## config.mk

```make
export PLATFORM = ihp-sg13g2
export DESIGN_NAME = ex_pipe_stage_skid
export DESIGN_NICKNAME = d
export VERILOG_FILES = /design/src/rtl/ex_pipe_stage_skid_pkg.sv /design/src/rtl/ex_pipe_stage_skid_entry.sv /design/src/rtl/ex_pipe_stage_skid.sv
export SDC_FILE = /design/constraint.sdc
export NUM_CORES = 1
export LEC_CHECK = 0
export CAP_MARGIN = 20
export CORE_MARGIN = 20
export CORE_UTILIZATION = 42
export CTS_CLUSTER_DIAMETER = 40
export DETAILED_ROUTE_END_ITERATION = 6
export DONT_BUFFER_PORTS = 1
export GPL_TIMING_DRIVEN = 1
export PLACE_DENSITY = 0.56
export SLEW_MARGIN = 20
export SYNTH_ARGS = -nofsm -noshare
export SYNTH_HDL_FRONTEND = slang
export SYNTH_HIERARCHICAL = 1
export SYNTH_SLANG_ARGS = --single-unit
```

## constraint.sdc

```tcl
create_clock -name Clock -period 2.9 [get_ports Clock]
set_input_delay 0.29 -clock Clock [delete_from_list [all_inputs] [get_ports Clock]]
set_output_delay 0.29 -clock Clock [all_outputs]
set_load 0.05 [all_outputs]
```

## src/rtl/ex_pipe_stage_skid_pkg.sv

```systemverilog
// ---------------------------------------------------------------------------
// ex_pipe_stage_skid_pkg
// Shared definitions for the EX->MEM pipeline stage with skid buffer:
//   - FSM state encoding (EMPTY / ONE / FULL)
//   - occupancy counter width
//   - helper to turn the two entry valid bits into an entry count
// ---------------------------------------------------------------------------
package ex_pipe_stage_skid_pkg;

   localparam logic [1:0] ST_EMPTY = 2'd0;
   localparam logic [1:0] ST_ONE   = 2'd1;
   localparam logic [1:0] ST_FULL  = 2'd2;

   localparam int unsigned OCC_WIDTH = 2;

   typedef enum logic [1:0] {
      StEmpty = ST_EMPTY,
      StOne   = ST_ONE,
      StFull  = ST_FULL
   } skid_state_e;

   // Number of occupied entries; two 1-bit terms cannot wrap a 2-bit sum.
   function automatic logic [OCC_WIDTH-1:0] occ_count(input logic main_v, input logic skid_v);
      return {1'b0, main_v} + {1'b0, skid_v};
   endfunction

endpackage

```

## src/rtl/ex_pipe_stage_skid_entry.sv

```systemverilog
// ---------------------------------------------------------------------------
// pipe_entry_reg
// One storage entry of the skid pipeline: NrOfBits payload plus a valid bit.
// Ports:
//   Clock     in   clock, all updates on posedge
//   clear     in   sync clear: data <= ResetValue, valid <= 0 (wins over writes)
//   data_we   in   load data_in into the payload
//   data_in   in   payload to load
//   valid_we  in   load valid_in into the valid bit
//   valid_in  in   valid bit to load
//   data      out  stored payload
//   valid     out  stored valid bit
// Payload and valid have separate write enables so an entry can be
// invalidated without disturbing its payload.
// ---------------------------------------------------------------------------
module pipe_entry_reg
   import ex_pipe_stage_skid_pkg::*;
#(
   parameter int unsigned          NrOfBits   = 32,
   parameter logic [NrOfBits-1:0]  ResetValue = '0
) (
   input  logic                Clock,
   input  logic                clear,
   input  logic                data_we,
   input  logic [NrOfBits-1:0] data_in,
   input  logic                valid_we,
   input  logic                valid_in,
   output logic [NrOfBits-1:0] data,
   output logic                valid
);

   logic [NrOfBits-1:0] data_q;
   logic                valid_q;

   always_ff @(posedge Clock) begin
      if (clear) begin
         data_q  <= ResetValue;
         valid_q <= 1'b0;
      end else begin
         if (data_we) begin
            data_q <= data_in;
         end
         if (valid_we) begin
            valid_q <= valid_in;
         end
      end
   end

   assign data  = data_q;
   assign valid = valid_q;

endmodule

```

## src/rtl/ex_pipe_stage_skid.sv

```systemverilog
// ---------------------------------------------------------------------------
// ex_pipe_stage_skid
// EX->MEM pipeline register with valid/ready handshake and a 2-entry skid
// buffer (main entry drives the output, skid entry catches the word that
// arrives while the downstream stalls). in_ready is a flop, so there is no
// combinational ready path back to the upstream stage.
// Ports:
//   Clock        in   clock
//   Reset        in   sync active-high reset, highest priority
//   ClockEnable  in   stall control; advance = ClockEnable & Tick
//   Tick         in   global tick qualifier
//   flush        in   sync clear of both entries
//   pre          in   load PresetValue into main entry (valid), drop skid
//   cs           in   1 = output disabled (out_valid=0, out_data=0)
//   in_valid     in   upstream valid
//   in_data      in   upstream payload
//   in_ready     out  registered: skid entry empty
//   out_valid    out  main entry valid and output enabled
//   out_data     out  main payload, 0 when cs=1
//   out_ready    in   downstream accepts
//   occupancy    out  entries held (0..2)
// ---------------------------------------------------------------------------
module ex_pipe_stage_skid
   import ex_pipe_stage_skid_pkg::*;
#(
   parameter int unsigned          NrOfBits    = 32,
   parameter logic [NrOfBits-1:0]  ResetValue  = '0,
   parameter logic [NrOfBits-1:0]  PresetValue = '1
) (
   input  logic                 Clock,
   input  logic                 Reset,
   input  logic                 ClockEnable,
   input  logic                 Tick,
   input  logic                 flush,
   input  logic                 pre,
   input  logic                 cs,
   input  logic                 in_valid,
   input  logic [NrOfBits-1:0]  in_data,
   output logic                 in_ready,
   output logic                 out_valid,
   output logic [NrOfBits-1:0]  out_data,
   input  logic                 out_ready,
   output logic [OCC_WIDTH-1:0] occupancy
);

   skid_state_e state_q, state_d;
   logic        in_ready_q, in_ready_d;

   logic                entry_clear;
   logic                main_data_we, main_valid_we, main_valid_in;
   logic [NrOfBits-1:0] main_data_in;
   logic                skid_data_we, skid_valid_we, skid_valid_in;
   logic [NrOfBits-1:0] main_data, skid_data;
   logic                main_valid, skid_valid;

   logic advance, in_xfer, out_xfer;

   assign advance  = ClockEnable & Tick;
   assign in_xfer  = advance & in_valid & in_ready_q;
   // out_valid already folds in cs, so a disabled output never transfers.
   assign out_xfer = advance & out_valid & out_ready;

   assign entry_clear = Reset | flush;

   always_comb begin
      main_data_we  = 1'b0;
      main_data_in  = in_data;
      main_valid_we = 1'b0;
      main_valid_in = 1'b0;
      skid_data_we  = 1'b0;
      skid_valid_we = 1'b0;
      skid_valid_in = 1'b0;
      state_d       = state_q;
      in_ready_d    = in_ready_q;

      if (Reset || flush) begin
         // Entries are cleared via entry_clear; any transfer is dropped.
         state_d    = StEmpty;
         in_ready_d = 1'b1;
      end else if (pre) begin
         // The incoming word is dropped; an out_xfer this cycle still completes.
         main_data_we  = 1'b1;
         main_data_in  = PresetValue;
         main_valid_we = 1'b1;
         main_valid_in = 1'b1;
         skid_valid_we = 1'b1;
         skid_valid_in = 1'b0;
         state_d       = StOne;
         in_ready_d    = 1'b1;
      end else if (advance) begin
         unique case (state_q)
            StEmpty: begin
               if (in_xfer) begin
                  main_data_we  = 1'b1;
                  main_valid_we = 1'b1;
                  main_valid_in = 1'b1;
                  state_d       = StOne;
               end
            end
            StOne: begin
               if (in_xfer && out_xfer) begin
                  main_data_we = 1'b1;
               end else if (out_xfer) begin
                  main_valid_we = 1'b1;
                  main_valid_in = 1'b0;
                  state_d       = StEmpty;
               end else if (in_xfer) begin
                  skid_data_we  = 1'b1;
                  skid_valid_we = 1'b1;
                  skid_valid_in = 1'b1;
                  state_d       = StFull;
                  in_ready_d    = 1'b0;
               end
            end
            StFull: begin
               // in_ready is low here, so in_xfer cannot occur.
               if (out_xfer) begin
                  main_data_we  = 1'b1;
                  main_data_in  = skid_data;
                  skid_valid_we = 1'b1;
                  skid_valid_in = 1'b0;
                  state_d       = StOne;
                  in_ready_d    = 1'b1;
               end
            end
            default: begin
               state_d    = StEmpty;
               in_ready_d = 1'b1;
            end
         endcase
      end
   end

   always_ff @(posedge Clock) begin
      if (Reset) begin
         state_q    <= StEmpty;
         in_ready_q <= 1'b1;
      end else begin
         state_q    <= state_d;
         in_ready_q <= in_ready_d;
      end
   end

   pipe_entry_reg #(
      .NrOfBits   (NrOfBits),
      .ResetValue (ResetValue)
   ) u_main (
      .Clock    (Clock),
      .clear    (entry_clear),
      .data_we  (main_data_we),
      .data_in  (main_data_in),
      .valid_we (main_valid_we),
      .valid_in (main_valid_in),
      .data     (main_data),
      .valid    (main_valid)
   );

   pipe_entry_reg #(
      .NrOfBits   (NrOfBits),
      .ResetValue (ResetValue)
   ) u_skid (
      .Clock    (Clock),
      .clear    (entry_clear),
      .data_we  (skid_data_we),
      .data_in  (in_data),
      .valid_we (skid_valid_we),
      .valid_in (skid_valid_in),
      .data     (skid_data),
      .valid    (skid_valid)
   );

   assign in_ready  = in_ready_q;
   assign out_valid = main_valid & ~cs;
   assign out_data  = cs ? '0 : main_data;
   assign occupancy = occ_count(main_valid, skid_valid);

endmodule

```

Yosys cells after proc, flatten, opt, wreduce, memory -nomap -nowiden
Index checks and enable logic that the tools add are counted.
{ "op_classes": {"addsub": 1, "n_reduce_logical": 9, "bitwise": 9, "n_mux": 45, "div_mod_pow": 0, "n_mul": 0, "eq_ne": 12, "n_lt_le_gt_ge": 0, "n_shift": 0} }
{ "op_table": {"columns": ["operator", "count"], "rows": [
  ["2-to-1 mux 32 bit", 6],
  ["2-to-1 mux 1 bit", 29],
  ["!= test 3 bit (second input constant)", 4],
  ["2-to-1 mux 2 bit", 5],
  ["!= test 2 bit (second input constant)", 5],
  ["AND reduction 5 bit", 2],
  ["bitwise AND 1 bit", 6],
  ["case mux 1 bit (3 select lines)", 2],
  ["case mux 2 bit (3 select lines)", 1],
  ["AND reduction 6 bit", 1],
  ["!= test 4 bit (second input constant)", 1],
  ["case mux 1 bit (2 select lines)", 2],
  ["OR reduction 3 bit", 1],
  ["adder 1 x 1 -> 2 bit", 1],
  ["== test 2 x 1 -> 1 bit (second input constant)", 1],
  ["== test 2 bit (second input constant)", 1],
  ["zero test 2 bit", 1],
  ["NOT 1 bit", 2],
  ["nonzero test 2 bit", 1],
  ["OR reduction 2 bit", 1],
  ["logical AND 1 bit", 1],
  ["logical OR 1 bit", 1],
  ["bitwise OR 1 bit", 1]
]} }
{ "totals": {"mem_count": 0, "latch_bits": 0, "reg_bits": 69, "mem_bits_rw": 0, "rom_bits": 0, "output_inout_bits": 36, "elab_cells": 83, "inputBits": 41} }

Longest topological paths before layout
Gate-level depths: netlist (run 1).
{ "depth": {"depth_word": 10, "ltp_mapped": 10, "depth_no_buf": 7} }

By module
The synthesis (run 1) kept the hierarchy.
{ "modules_own_cells": {"columns": ["module", "cells_per_inst", "seq_area_each_um2", "instances", "area_each_um2"], "rows": [
  ["pipe_entry_reg", 144, 1616.6, 2, 2908.5],
  ["ex_pipe_stage_skid", 240, 147.0, 1, 2360.5]
]} }

Worst setup path before layout (run 1)
No wires, ideal clock.
{ "synth_path": {"kind": "input-to-reg", "from": "input port Tick", "to": "register u_skid.data_q[30] (netlist: u_skid/data[30])", "required_ns": 2.775, "path_stages": 8, "path_buffers": 2, "slack_ns": 1.478, "setup_time_ns": 0.125, "arrival_ns": 1.297, "cell_sequence": "nand2_1 > nor3_1 > nand4_1 > nor2_1 > buf_16 > buf_16 > nand2b_1 > a21oi_2"} }
{ "synth_via": {"elab_chain_cells": 10, "elab_cells_between_ends": 13, "cone_classes": "mux (7); bitwise (5); reduce/logical (1)"} }
{ "synth_rtl": {"columns": ["item", "line_no", "rtl"], "rows": [
  ["start: declaration", "ex_pipe_stage_skid.sv:33", "input logic Tick,"],
  ["bitwise AND 1 bit *", "ex_pipe_stage_skid.sv:58", "assign advance = ClockEnable & Tick;"],
  ["bitwise AND 1 bit (2 in a row)", "ex_pipe_stage_skid.sv:59", "assign in_xfer = advance & in_valid & in_ready_q;"],
  ["2-to-1 mux 1 bit", "ex_pipe_stage_skid.sv:107", "end else if (in_xfer) begin"],
  ["2-to-1 mux 1 bit", "ex_pipe_stage_skid.sv:103", "end else if (out_xfer) begin"],
  ["2-to-1 mux 1 bit", "ex_pipe_stage_skid.sv:101", "if (in_xfer && out_xfer) begin"],
  ["2-to-1 mux 1 bit", "ex_pipe_stage_skid.sv:91", "unique case (state_q)"],
  ["2-to-1 mux 1 bit *", "ex_pipe_stage_skid.sv:90", "end else if (advance) begin"],
  ["2-to-1 mux 1 bit *", "ex_pipe_stage_skid.sv:80", "end else if (pre) begin"],
  ["2-to-1 mux 1 bit *", null, null],
  ["via skid_data_we", "ex_pipe_stage_skid.sv:52", "logic skid_data_we, skid_valid_we, skid_valid_in;"],
  ["end signal: assignment", "ex_pipe_stage_skid_entry.sv:37", "data_q <= ResetValue;"],
  ["end signal: assignment", "ex_pipe_stage_skid_entry.sv:41", "data_q <= data_in;"],
  ["end: declaration", "ex_pipe_stage_skid_entry.sv:32", "logic [NrOfBits-1:0] data_q;"]
]} }
The timed path passes the listed nets; every way through them passes the cells marked *.
A chain may end at the register's enable or synchronous reset.

Worst setup path after layout (run 1)
{ "layout_path": {"from": "register u_main.valid_q (netlist: u_main/valid)", "to": "register u_main.data_q[12] (netlist: u_main/data[12])"} }
{ "layout_via": {"elab_cells_between_ends": 15, "cone_classes": "mux (11); bitwise (3); reduce/logical (1)"} }
{ "layout_lines": {"columns": ["item", "line_no", "rtl"], "rows": [
  ["start: declaration", "ex_pipe_stage_skid_entry.sv:33", "logic valid_q;"],
  ["start signal: assignment", "ex_pipe_stage_skid_entry.sv:44", "valid_q <= valid_in;"],
  ["bitwise AND 1 bit", "ex_pipe_stage_skid.sv:173", "assign out_valid = main_valid & ~cs;"],
  ["bitwise AND 1 bit (2 in a row)", "ex_pipe_stage_skid.sv:61", "assign out_xfer = advance & out_valid & out_ready;"],
  ["2-to-1 mux 32 bit", "ex_pipe_stage_skid.sv:117", "if (out_xfer) begin"],
  ["2-to-1 mux 32 bit", "ex_pipe_stage_skid.sv:91", null],
  ["2-to-1 mux 32 bit", "ex_pipe_stage_skid.sv:90", null],
  ["2-to-1 mux 32 bit", "ex_pipe_stage_skid.sv:80", null],
  ["2-to-1 mux 32 bit", "ex_pipe_stage_skid.sv:76", "if (Reset || flush) begin"],
  ["via main_data_in[12]", "ex_pipe_stage_skid.sv:51", "logic [NrOfBits-1:0] main_data_in;"],
  ["end signal: assignment", "ex_pipe_stage_skid_entry.sv:37", null],
  ["end signal: assignment", "ex_pipe_stage_skid_entry.sv:41", null],
  ["end: declaration", "ex_pipe_stage_skid_entry.sv:32", null]
]} }
The timed path passes the listed nets, and every way through them passes these cells.

==> impl_metrics.env, run 1 <==
export IMPL_outcome="finished, violations left"
export IMPL_violations="max-fanout violations"
export IMPL_final_hold_violation_count=0
export IMPL_p_per_area_nw_per_um2=287.5
export IMPL_synth_seq_area_share_pct=41.34
export IMPL_worstPathCellList="nand3b_1 -> nor4_2 -> buf_2 -> buf_1 -> buf_1 -> nor3_1 -> a221oi_1 -> nand2_1 -> a21oi_2"
export IMPL_grt_use_total_pct=6.158
export IMPL_grt_ovfl_total=0
export IMPL_yosysUniqueCellTypes=26
export IMPL_area_growth_syn_to_layout_pct=10.32
export IMPL_cp_slowest_cell="nor4_2"
export IMPL_rsz0062_at_grt="no"
export IMPL_syn_area_per_cell_um2=15.49
export IMPL_cts_setup_buffers=0
export IMPL_dp_hpwl_um=10760
export IMPL_dr_pass1_iters=4
export IMPL_fin_crit_ns=1.886
export IMPL_die_h_um=179.5
export IMPL_htreeDepth=4
export IMPL_p_int_mw=2.175
export IMPL_cts_sinks=69
export IMPL_dpl_worst_slack_ns=0.9381
export IMPL_start_kind="register"
export IMPL_die_area_um2=32230
export IMPL_die_w_um=179.5
export IMPL_maxCapViolations=0
export IMPL_grt_pass1_vias=3676
export IMPL_vias=3583
export IMPL_setup_violations_final=0
export IMPL_sw_frac_of_total_pct=16.12
export IMPL_crit_fanout=8
export IMPL_fin_skew_ns=0.01863
export IMPL_worstSetupPathType="reg2reg"
export IMPL_yosys_warnings=5
export IMPL_critPathRequiredTime_ns=3.07
export IMPL_ys_flop_type="dfrbpq_1"
export IMPL_numCtsBuffers=17
export IMPL_drtAntennaViolNets=0
export IMPL_fin_area_um2=9021
export IMPL_drv_slew=0
export IMPL_start_util_pct=43.17
export IMPL_grt_pass1_wl_um=22350
export IMPL_slew_headroom_pct=80.40
export IMPL_syn_area_um2=8178
export IMPL_post_dp_cell_area_um2=8212
export IMPL_min_path_type="in2reg"
export IMPL_combPwrFrac_pct=4.4
export IMPL_setup_tns_ns=0
export IMPL_antenna_found_initial=0
export IMPL_cpPeakStageDelay_ns=0.39
export IMPL_worstMarginPinSlew_ns=0.4914
export IMPL_design_power_total_mw=2.593
export IMPL_synth_seq_cells=69
export IMPL_insertedDiodeCount=0
export IMPL_layout_nets=659
export IMPL_drc_errors=0
export IMPL_place_congestion=0.4934
export IMPL_rows=36
export IMPL_p_clk_share_pct=45.5
export IMPL_drive_gt1_share_pct=11.96
export IMPL_total_leakage_power_nw=653.5
export IMPL_wl_um=14220
export IMPL_cts_resized=0
export IMPL_clkTransAtPathRegs_ns=0.03
export IMPL_vias_per_cell=5.715
export IMPL_worstSetupEndpointType="register"
export IMPL_cp_common_cell="buf_1"
export IMPL_power_switching_mw=0.4180
export IMPL_drt_iter0_markers=207
export IMPL_seqPwrFrac_pct=50.1
export IMPL_worst_slack_ns=1.014
export IMPL_cts_hold_buf=0
export IMPL_fin_crit_sh_pct=65.05
export IMPL_root_buffer="buf_8"
export IMPL_syn_instance_count=528
export IMPL_fanout_violations=1
export IMPL_wl_per_cell_um=22.68
export IMPL_cts_tree="built"
export IMPL_core_um2=18940
export IMPL_clkLatencyLatePin_ns=0.30
export IMPL_clk_path_buf_depth=2
export IMPL_ioPinCount=77
export IMPL_n_tap_cell=0
export IMPL_cp_arrival_ns=2.05
export IMPL_fmax_mhz=530.1
export IMPL_grt_max_degree=73
export IMPL_peakVddDrop_mv=2.564
export IMPL_numPortBuffers=0
[cell usage in the layout (no fill, tap or decap)]
| master | count |
|---|---|
| a221oi_1 | 32 |
| nand2b_1 | 68 |
| a21oi_2 | 56 |
| nor4_1 | 1 |
| nor2_1 | 10 |
| buf_8 | 1 |
| inv_1 | 47 |
| nor4_2 | 1 |
| nor3_1 | 68 |
| tiehi | 69 |
| xor2_1 | 1 |
| a22oi_1 | 1 |
| buf_1 | 54 |
| xnor2_1 | 1 |
| o21ai_1 | 5 |
| dfrbpq_1 | 69 |
| a21oi_1 | 17 |
| nand3b_1 | 1 |
| nand2_1 | 69 |
| nand4_1 | 2 |
| buf_16 | 16 |
| buf_2 | 1 |
| and3_1 | 2 |
| nor2b_1 | 34 |
| and2_1 | 1 |
[worst max-delay path, delay by kind of cell (launching register included)]
family	cells	cell delay [ns]
simple gates	4	0.89
buf+inv	3	0.47
flops	1	0.22
compound gates	2	0.16
[path summary, 6_finish.rpt]
kind                                             startpoint                      endpoint  slack [ns]  cells past startpoint
worst min-delay path                            in_data[29]  u_skid/data[29]$_SDFFE_PP0P_         0.1                      2
worst max register to register    u_main/valid$_SDFFE_PP0P_  u_main/data[12]$_SDFFE_PP0P_        1.01                      9
worst min register to register  u_main/data[0]$_SDFFE_PP0P_   u_main/data[0]$_SDFFE_PP0P_        0.31                      2
worst max-delay path              u_main/valid$_SDFFE_PP0P_  u_main/data[12]$_SDFFE_PP0P_        1.01                      9
[cell type report]
cell class                      count  area (um2)
Clock buffer                       17       749.3
Inverter                           36       196.0
Clock inverter                     11       59.88
Tie cell                           69       500.8
Multi-Input combinational cell    370        3734
Fill cell                        1158        9921
Timing Repair Buffer               55       401.0
Sequential cell                    69        3380
[cell usage after synthesis (2+ instances only)]
cell	count	share of area [%]
nand2b_1	68	7.5
inv_1	36	2.4
nand2_1	69	6.1
buf_8	8	2.3
buf_4	4	0.71
dfrbpq_1	69	41
buf_16	8	4.4
buf_2	10	1.1
and3_1	2	0.31
nor2_1	10	0.89
buf_1	20	1.8
o21ai_1	5	0.55
tiehi	3	0.27
a21oi_2	56	9.9
nor3_1	68	7.5
nor2b_1	34	3.8
a21oi_1	17	1.9
a221oi_1	32	5.7
nand4_1	2	0.27
[power groups by stage]
stage	combinational [mW]	clock, mW	sequential [mW]
after floorplan	0.120	0	1.31
after global placement	0.111	0	1.31
after detailed placement	0.113	0	1.31
after CTS	0.113	1.21	1.30
after global routing	0.128	1.26	1.30
final	0.113	1.18	1.30
[through the flow]
| stage | std cells | util (%) | hold slack [ns] |
|---|---|---|---|
| 5_1_grt | 627 | 47.62 | 0.03983 |
| 4_1_cts | 627 | 47.62 | 0.09198 |
| 6_report | 627 | 47.62 | 0.09671 |
| 3_5_place_dp | 599 | 43.35 | 0.2967 |
| 2_1_floorplan | 594 | - | 0.2770 |
| 3_3_place_gp | 599 | 43.35 | 0.2941 |
[cell families after synthesis]
kind of cell           share of synthesized area [%]
AO/OA/AOI/OAI                                  18.19
buffers and inverters                          12.74
other                                         0.2663
XOR/XNOR                                      0.3550
flip-flops                                     41.34
AND/OR/NAND/NOR                                27.11
[layer usage]
metal   routed length [um]  part of all wire (%)  track usage (%)  vias up
Metal1                   -                     -                -     1961
Metal2                7375                    52            14.94     1579
Metal3                6624                    47            10.21       43
Metal4                 223                   1.6                0        0
Metal5                   0                     0                0        -
[flip-flops by register name (all words and copies together) (netlist names)]
register / count
u_main/data: 32
u_skid/data: 32
state_q: 2
in_ready: 1
u_main/valid: 1
u_skid/valid: 1
Power figures use the tool's default switching activity.
==> run 2, diff against run 1 <==
--- a/config.mk
+++ b/config.mk
@@ -12,7 +12,7 @@
 export DETAILED_ROUTE_END_ITERATION = 6
 export DONT_BUFFER_PORTS = 1
 export GPL_TIMING_DRIVEN = 1
-export PLACE_DENSITY = 0.56
+export PLACE_DENSITY = 0.58
 export SLEW_MARGIN = 20
 export SYNTH_ARGS = -nofsm -noshare
 export SYNTH_HDL_FRONTEND = slang
==> constraint.sdc (replaced) <==
create_clock -name Clock -period 1.6 [get_ports Clock]
set_input_delay 0.16 -clock Clock [delete_from_list [all_inputs] [get_ports Clock]]
set_output_delay 0.16 -clock Clock [all_outputs]
set_load 0.05 [all_outputs]
==> run 2 against run 1 <==
The run ends with negative hold slack, max-fanout violations unresolved. Critical path type unchanged. Worst setup slack worse by 0.88 ns. Final cell count is 7.8% higher. Clock-buffer cell count stayed put. Non-clock buffer count is 49 higher. Clock power is 82% higher. Global-route usage is 0.77 points higher. Largest power group unchanged. Register-to-register slack worse by 0.88 ns. Utilization is 3.7 points higher. Via count is 7.0% higher. Sequential power is 82% higher.
==> impl_metrics.env, run 2 (synthesis results as in run 1) <==
export IMPL_r2r_start="state_q[0]$_SDFFE_PP0P_"
export IMPL_holdPathStages=2
export IMPL_dpl_cell_count=614
export IMPL_p_per_area_nw_per_um2=491.2
export IMPL_final_util_pct=51.34
export IMPL_antenna_found_initial=0
export IMPL_hold_ws_ns=-0.001352
export IMPL_fin_crit_ns=1.463
export IMPL_insertedDiodeCount=0
export IMPL_setup_violations_final=0
export IMPL_grt_use_total_pct=6.929
export IMPL_place_congestion=0.5012
export IMPL_rows=36
export IMPL_vias_per_cell=5.672
export IMPL_peakVddDrop_mv=21.02
export IMPL_grt_pass1_vias=3846
export IMPL_total_leakage_power_nw=625.2
export IMPL_grt_pass1_wl_um=25000
export IMPL_drv_slew=0
export IMPL_outcome="finished, violations left"
export IMPL_die_area_um2=32230
export IMPL_wl_um=15930
export IMPL_fin_skew_ns=0.003936
export IMPL_layout_nets=708
export IMPL_grt_ovfl_total=0
export IMPL_final_hold_violation_count=1
export IMPL_n_tap_cell=0
export IMPL_layout_common_cells="nand2_1, tiehi, nand2b_1, dfrbpq_1, nor3_1"
export IMPL_ioPinCount=77
export IMPL_core_um2=18940
export IMPL_clkLatencyLatePin_ns=0.29
export IMPL_setup_tns_ns=0
export IMPL_worstMarginPinSlew_ns=0.4794
export IMPL_worstSetupEndpointType="register"
export IMPL_start_util_pct=43.17
export IMPL_fmax_mhz=683.5
export IMPL_drt_iter0_markers=206
export IMPL_r2r_end="u_skid/data[23]$_SDFFE_PP0P_"
export IMPL_critPathRequiredTime_ns=1.77
export IMPL_numCtsBuffers=17
export IMPL_htreeDepth=4
export IMPL_worst_slack_ns=0.1368
export IMPL_violations="negative hold slack, max-fanout violations"
export IMPL_fin_crit_sh_pct=91.45
export IMPL_grt_max_degree=73
export IMPL_post_dp_cell_area_um2=8361
export IMPL_cp_arrival_ns=1.64
export IMPL_dpl_worst_slack_ns=0.03034
export IMPL_min_to="state_q[0]$_SDFFE_PP0P_"
export IMPL_die_h_um=179.5
export IMPL_min_from="pre"
export IMPL_drive_gt1_share_pct=13.76
export IMPL_maxCapViolations=0
export IMPL_clk_path_buf_depth=2
export IMPL_n_fill_cell=1112
export IMPL_dr_pass1_iters=4
export IMPL_start_kind="register"
export IMPL_area_growth_syn_to_layout_pct=18.93
export IMPL_drc_errors=0
export IMPL_die_w_um=179.5
export IMPL_cts_tree="built"
export IMPL_min_path_type="in2reg"
export IMPL_cts_sinks=69
export IMPL_vias=3834
export IMPL_dp_hpwl_um=11440
export IMPL_drtAntennaViolNets=0
export IMPL_slew_headroom_pct=80.88
export IMPL_wl_per_cell_um=23.57
export IMPL_clkTransAtPathRegs_ns=0.03
export IMPL_crit_fanout=8
export IMPL_numPortBuffers=0
export IMPL_rsz0062_at_grt="no"
export IMPL_fanout_violations=1
export IMPL_fin_cells=676
export IMPL_r2r_slack_ns=0.14
export IMPL_design_power_total_mw=4.777
export IMPL_worstSetupPathType="reg2reg"
export IMPL_reg_top3="u_main/data: 32 flops, u_skid/data: 32 flops, state_q: 2 flops"
export IMPL_fin_area_um2=9725
export IMPL_reg2reg_depth=9
export IMPL_root_buffer="buf_8"
## run 2: cell types whose count changed in the layout (fill, tap and decap cells not counted), sizes merged
cell	change
dlygate4sd3	+32
buf	+17
## run 2: power breakdown
part,switching [mW],internal (mW),total [mW]
logic,0.144,0.124,0.268
clock network,0.638,1.51,2.15
registers,0.00554,2.35,2.36
total,0.787,3.99,4.78
## run 2: final cells by class
type | count | area [um2] | area share (%)
clock inverters | 11 | 59.88 | 0.6157
clock buffers | 17 | 749.3 | 7.705
tie cells | 69 | 500.8 | 5.149
multi-input cells | 370 | 3741 | 38.47
flip-flops and latches | 69 | 3382 | 34.78
repair buffers | 104 | 1096 | 11.27
inverters | 36 | 196.0 | 2.015
## run 2: critical path, stage by stage (launching register included)
cell	delay, ns
dfrbpq_1	0.26
buf_1	0.14
nand4_1	0.12
buf_2	0.11
nor2_1	0.09
buf_1	0.17
buf_2	0.12
buf_1	0.16
nand2b_1	0.12
a21oi_2	0.06
## run 2: worst max path at each step
stage / start / to / slack (ns) / depth (start not counted)
2_1_floorplan: Tick / u_skid/data[30]$_SDFFE_PP0P_ / 0.31 / 8
3_3_place_gp: state_q[1]$_SDFFE_PP0P_ / u_skid/data[17]$_SDFFE_PP0P_ / 0.17 / 7
3_5_place_dp: state_q[1]$_SDFFE_PP0P_ / u_skid/data[23]$_SDFFE_PP0P_ / 0.03 / 8
4_1_cts: state_q[1]$_SDFFE_PP0P_ / u_skid/data[23]$_SDFFE_PP0P_ / 0.008 / 8
5_1_grt: state_q[0]$_SDFFE_PP0P_ / u_skid/data[23]$_SDFFE_PP0P_ / 0.01 / 9
6_report: state_q[0]$_SDFFE_PP0P_ / u_skid/data[23]$_SDFFE_PP0P_ / 0.14 / 9
## run 2: per-layer routing
| metal | GRT usage (%) | wire length (um) | vias to the layer above |
|---|---|---|---|
| Metal1 | - | - | 2050 |
| Metal2 | 17.32 | 8385 | 1728 |
| Metal3 | 11.08 | 7194 | 56 |
| Metal4 | 0 | 355 | 0 |
| Metal5 | 0 | 0 | - |
## run 2: timing repair
item | CTS | global route
endpoints found under the hold margin | 32 | 0
setup buffers | 0 | 2
hold buffers | 32 | 0
gates resized for setup | 0 | 4
setup endpoints to repair | 0 | 23
==> run 3, diff against run 2 <==
--- a/config.mk
+++ b/config.mk
@@ -7,12 +7,12 @@
 export LEC_CHECK = 0
 export CAP_MARGIN = 20
 export CORE_MARGIN = 20
-export CORE_UTILIZATION = 42
+export CORE_UTILIZATION = 50
 export CTS_CLUSTER_DIAMETER = 40
 export DETAILED_ROUTE_END_ITERATION = 6
 export DONT_BUFFER_PORTS = 1
 export GPL_TIMING_DRIVEN = 1
-export PLACE_DENSITY = 0.58
+export PLACE_DENSITY = 0.67
 export SLEW_MARGIN = 20
 export SYNTH_ARGS = -nofsm -noshare
 export SYNTH_HDL_FRONTEND = slang
==> run 3 against run 2 <==
The run still ends with negative hold slack, max-fanout violations unresolved. Total power is 19% lower. Clock skew is 0.00065 ns higher. Critical endpoint is now u_skid/data[18]$_SDFFE_PP0P_. Worst setup slack worse by 0.038 ns. Global-route usage is 0.30 points higher. Combinational power hardly changed. Hold slack worse by 0.022 ns. Fmax is 2.5% lower. Largest power group unchanged. Utilization is 7.3 points higher.
==> impl_metrics.env, run 3 (synthesis results as in run 1) <==
export IMPL_outcome="finished, violations left"
export IMPL_violations="negative hold slack, max-fanout violations"
export IMPL_cp_arrival_ns=1.71
export IMPL_dpl_worst_slack_ns=0.1479
export IMPL_insertedDiodeCount=0
export IMPL_wl_um=14820
export IMPL_regArea_um2=3380
export IMPL_fmax_mhz=666.3
export IMPL_setup_tns_ns=0
export IMPL_grt_ovfl_total=0
export IMPL_reg_top3="u_main/data: 32 flops, u_skid/data: 32 flops, state_q: 2 flops"
export IMPL_clkTransAtPathRegs_ns=0.04
export IMPL_htreeDepth=4
export IMPL_die_h_um=167.9
export IMPL_numPortBuffers=0
export IMPL_drc_errors=0
export IMPL_r2r_slack_ns=0.20
export IMPL_worstMarginPinSlew_ns=0.4897
export IMPL_min_from="pre"
export IMPL_total_leakage_power_nw=459.3
export IMPL_grt_util_metal2_pct=18.02
export IMPL_area_growth_syn_to_layout_pct=14.20
export IMPL_n_tap_cell=0
export IMPL_dpl_cell_count=610
export IMPL_cts_setup_buffers=0
export IMPL_core_um2=15930
export IMPL_drv_slew=0
export IMPL_min_path_type="in2reg"
export IMPL_wl_metal2_um=8100
export IMPL_holdPathStages=2
export IMPL_fin_cells=673
export IMPL_hold_ws_ns=-0.02312
export IMPL_start_util_pct=51.34
export IMPL_cts_tree="built"
export IMPL_p_per_area_nw_per_um2=416.4
export IMPL_slew_headroom_pct=80.47
export IMPL_drt_iter0_markers=167
export IMPL_grt_max_degree=73
export IMPL_vias_per_cell=5.688
export IMPL_layout_common_cells="nand2_1, dfrbpq_1, tiehi, nor3_1, nand2b_1"
export IMPL_grt_pass1_wl_um=23590
export IMPL_reg2reg_depth=8
export IMPL_layout_nets=705
export IMPL_wl_per_cell_um=22.02
export IMPL_multi_input_comb_area_um2=3734
export IMPL_fin_skew_ns=0.004589
export IMPL_fin_crit_ns=1.501
export IMPL_vias=3828
export IMPL_worstSetupPathType="in2reg"
export IMPL_root_buffer="buf_4"
export IMPL_die_w_um=167.9
export IMPL_min_to="in_ready$_SDFFE_PP1P_"
export IMPL_peakVddDrop_mv=5.204
export IMPL_die_area_um2=28190
export IMPL_antenna_found_initial=0
export IMPL_r2r_start="u_main/valid$_SDFFE_PP0P_"
export IMPL_grt_use_total_pct=7.225
export IMPL_drive_gt1_share_pct=13.08
export IMPL_drtAntennaViolNets=0
export IMPL_crit_fanout=8
export IMPL_r2r_end="u_main/data[14]$_SDFFE_PP0P_"
export IMPL_worst_slack_ns=0.09918
export IMPL_final_hold_violation_count=2
export IMPL_fanout_violations=1
export IMPL_maxCapViolations=0
export IMPL_critPathRequiredTime_ns=1.81
export IMPL_grt_busiest_layer="Metal2"
export IMPL_ioPinCount=77
export IMPL_numCtsBuffers=17
export IMPL_dr_wl_metal3_um=6383
export IMPL_dp_hpwl_um=10630
export IMPL_metal4_length_um=327
export IMPL_dr_pass1_iters=4
export IMPL_n_fill_cell=863
export IMPL_grt_use_metal3_pct=11.62
export IMPL_clkLatencyLatePin_ns=0.33
export IMPL_metal4_usage_pct=0
export IMPL_rsz0062_at_grt="no"
export IMPL_worstSetupEndpointType="register"
export IMPL_setup_violations_final=0
export IMPL_clk_path_buf_depth=2
export IMPL_grt_pass1_vias=3808
export IMPL_fin_crit_sh_pct=93.80
export IMPL_cts_sinks=69
export IMPL_start_kind="input port"
export IMPL_place_congestion=0.4943
export IMPL_rows=33
run 3: critical path: stages:
cell,delay [ns]
dlygate4sd3_1,0.36
nor2_1,0.12
dlygate4sd3_1,0.42
nand2b_1,0.08
nor2_1,0.10
buf_2,0.14
buf_1,0.16
nand2b_1,0.12
a21oi_2,0.06
run 3: cell type report:
type                       count  share of cell area (%)
multi-input combinational    370                   39.98
sequential                    69                   36.20
timing repair buffer         101                   11.52
tie                           69                   5.362
clock buffer                  17                   4.197
inverter                      36                   2.098
clock inverter                11                  0.6411
run 3: repair_timing:
action | in CTS | in global routing
hold buffers | 35 | 0
endpoints found under the setup margin | 0 | 17
resized for setup | 0 | 5
hold endpoints to repair | 34 | 0
run 3: how the worst max path moves through the flow:
stage               start                      endpoint  depth (start not counted)
floorplan            Tick  u_skid/data[30]$_SDFFE_PP0P_                          8
global route        flush  u_skid/data[19]$_SDFFE_PP0P_                          9
CTS                 flush  u_skid/data[17]$_SDFFE_PP0P_                          9
detailed placement   Tick  u_skid/data[17]$_SDFFE_PP0P_                          8
finish              flush  u_skid/data[18]$_SDFFE_PP0P_                          9
global placement    Reset  u_main/data[27]$_SDFFE_PP0P_                          8
run 3: metrics by stage:
stage | hold WS [ns] | power, mW | instance area, um2 | utilization [%]
floorplan | 0.2624 | 2.592 | 8657 | -
global placement | 0.2683 | 2.579 | 8306 | 52.15
detailed placement | 0.2795 | 2.583 | 8306 | 52.15
CTS | 0.006048 | 3.925 | 9330 | 58.58
global route | 0.001323 | 4.022 | 9339 | 58.64
finish | -0.02312 | 3.888 | 9339 | 58.64
run 3: where the power goes:
group	switching, mW	total [mW]	internal (mW)
clock	0.497	1.27	0.773
sequential	0.00523	2.35	2.35
combinational	0.141	0.267	0.126
run 3: routing by layer:
layer,part of all wire [%],up-vias
Metal2,55,1720
Metal4,2.2,3
Metal5,0.034,-
Metal3,43,63
Metal1,-,2042
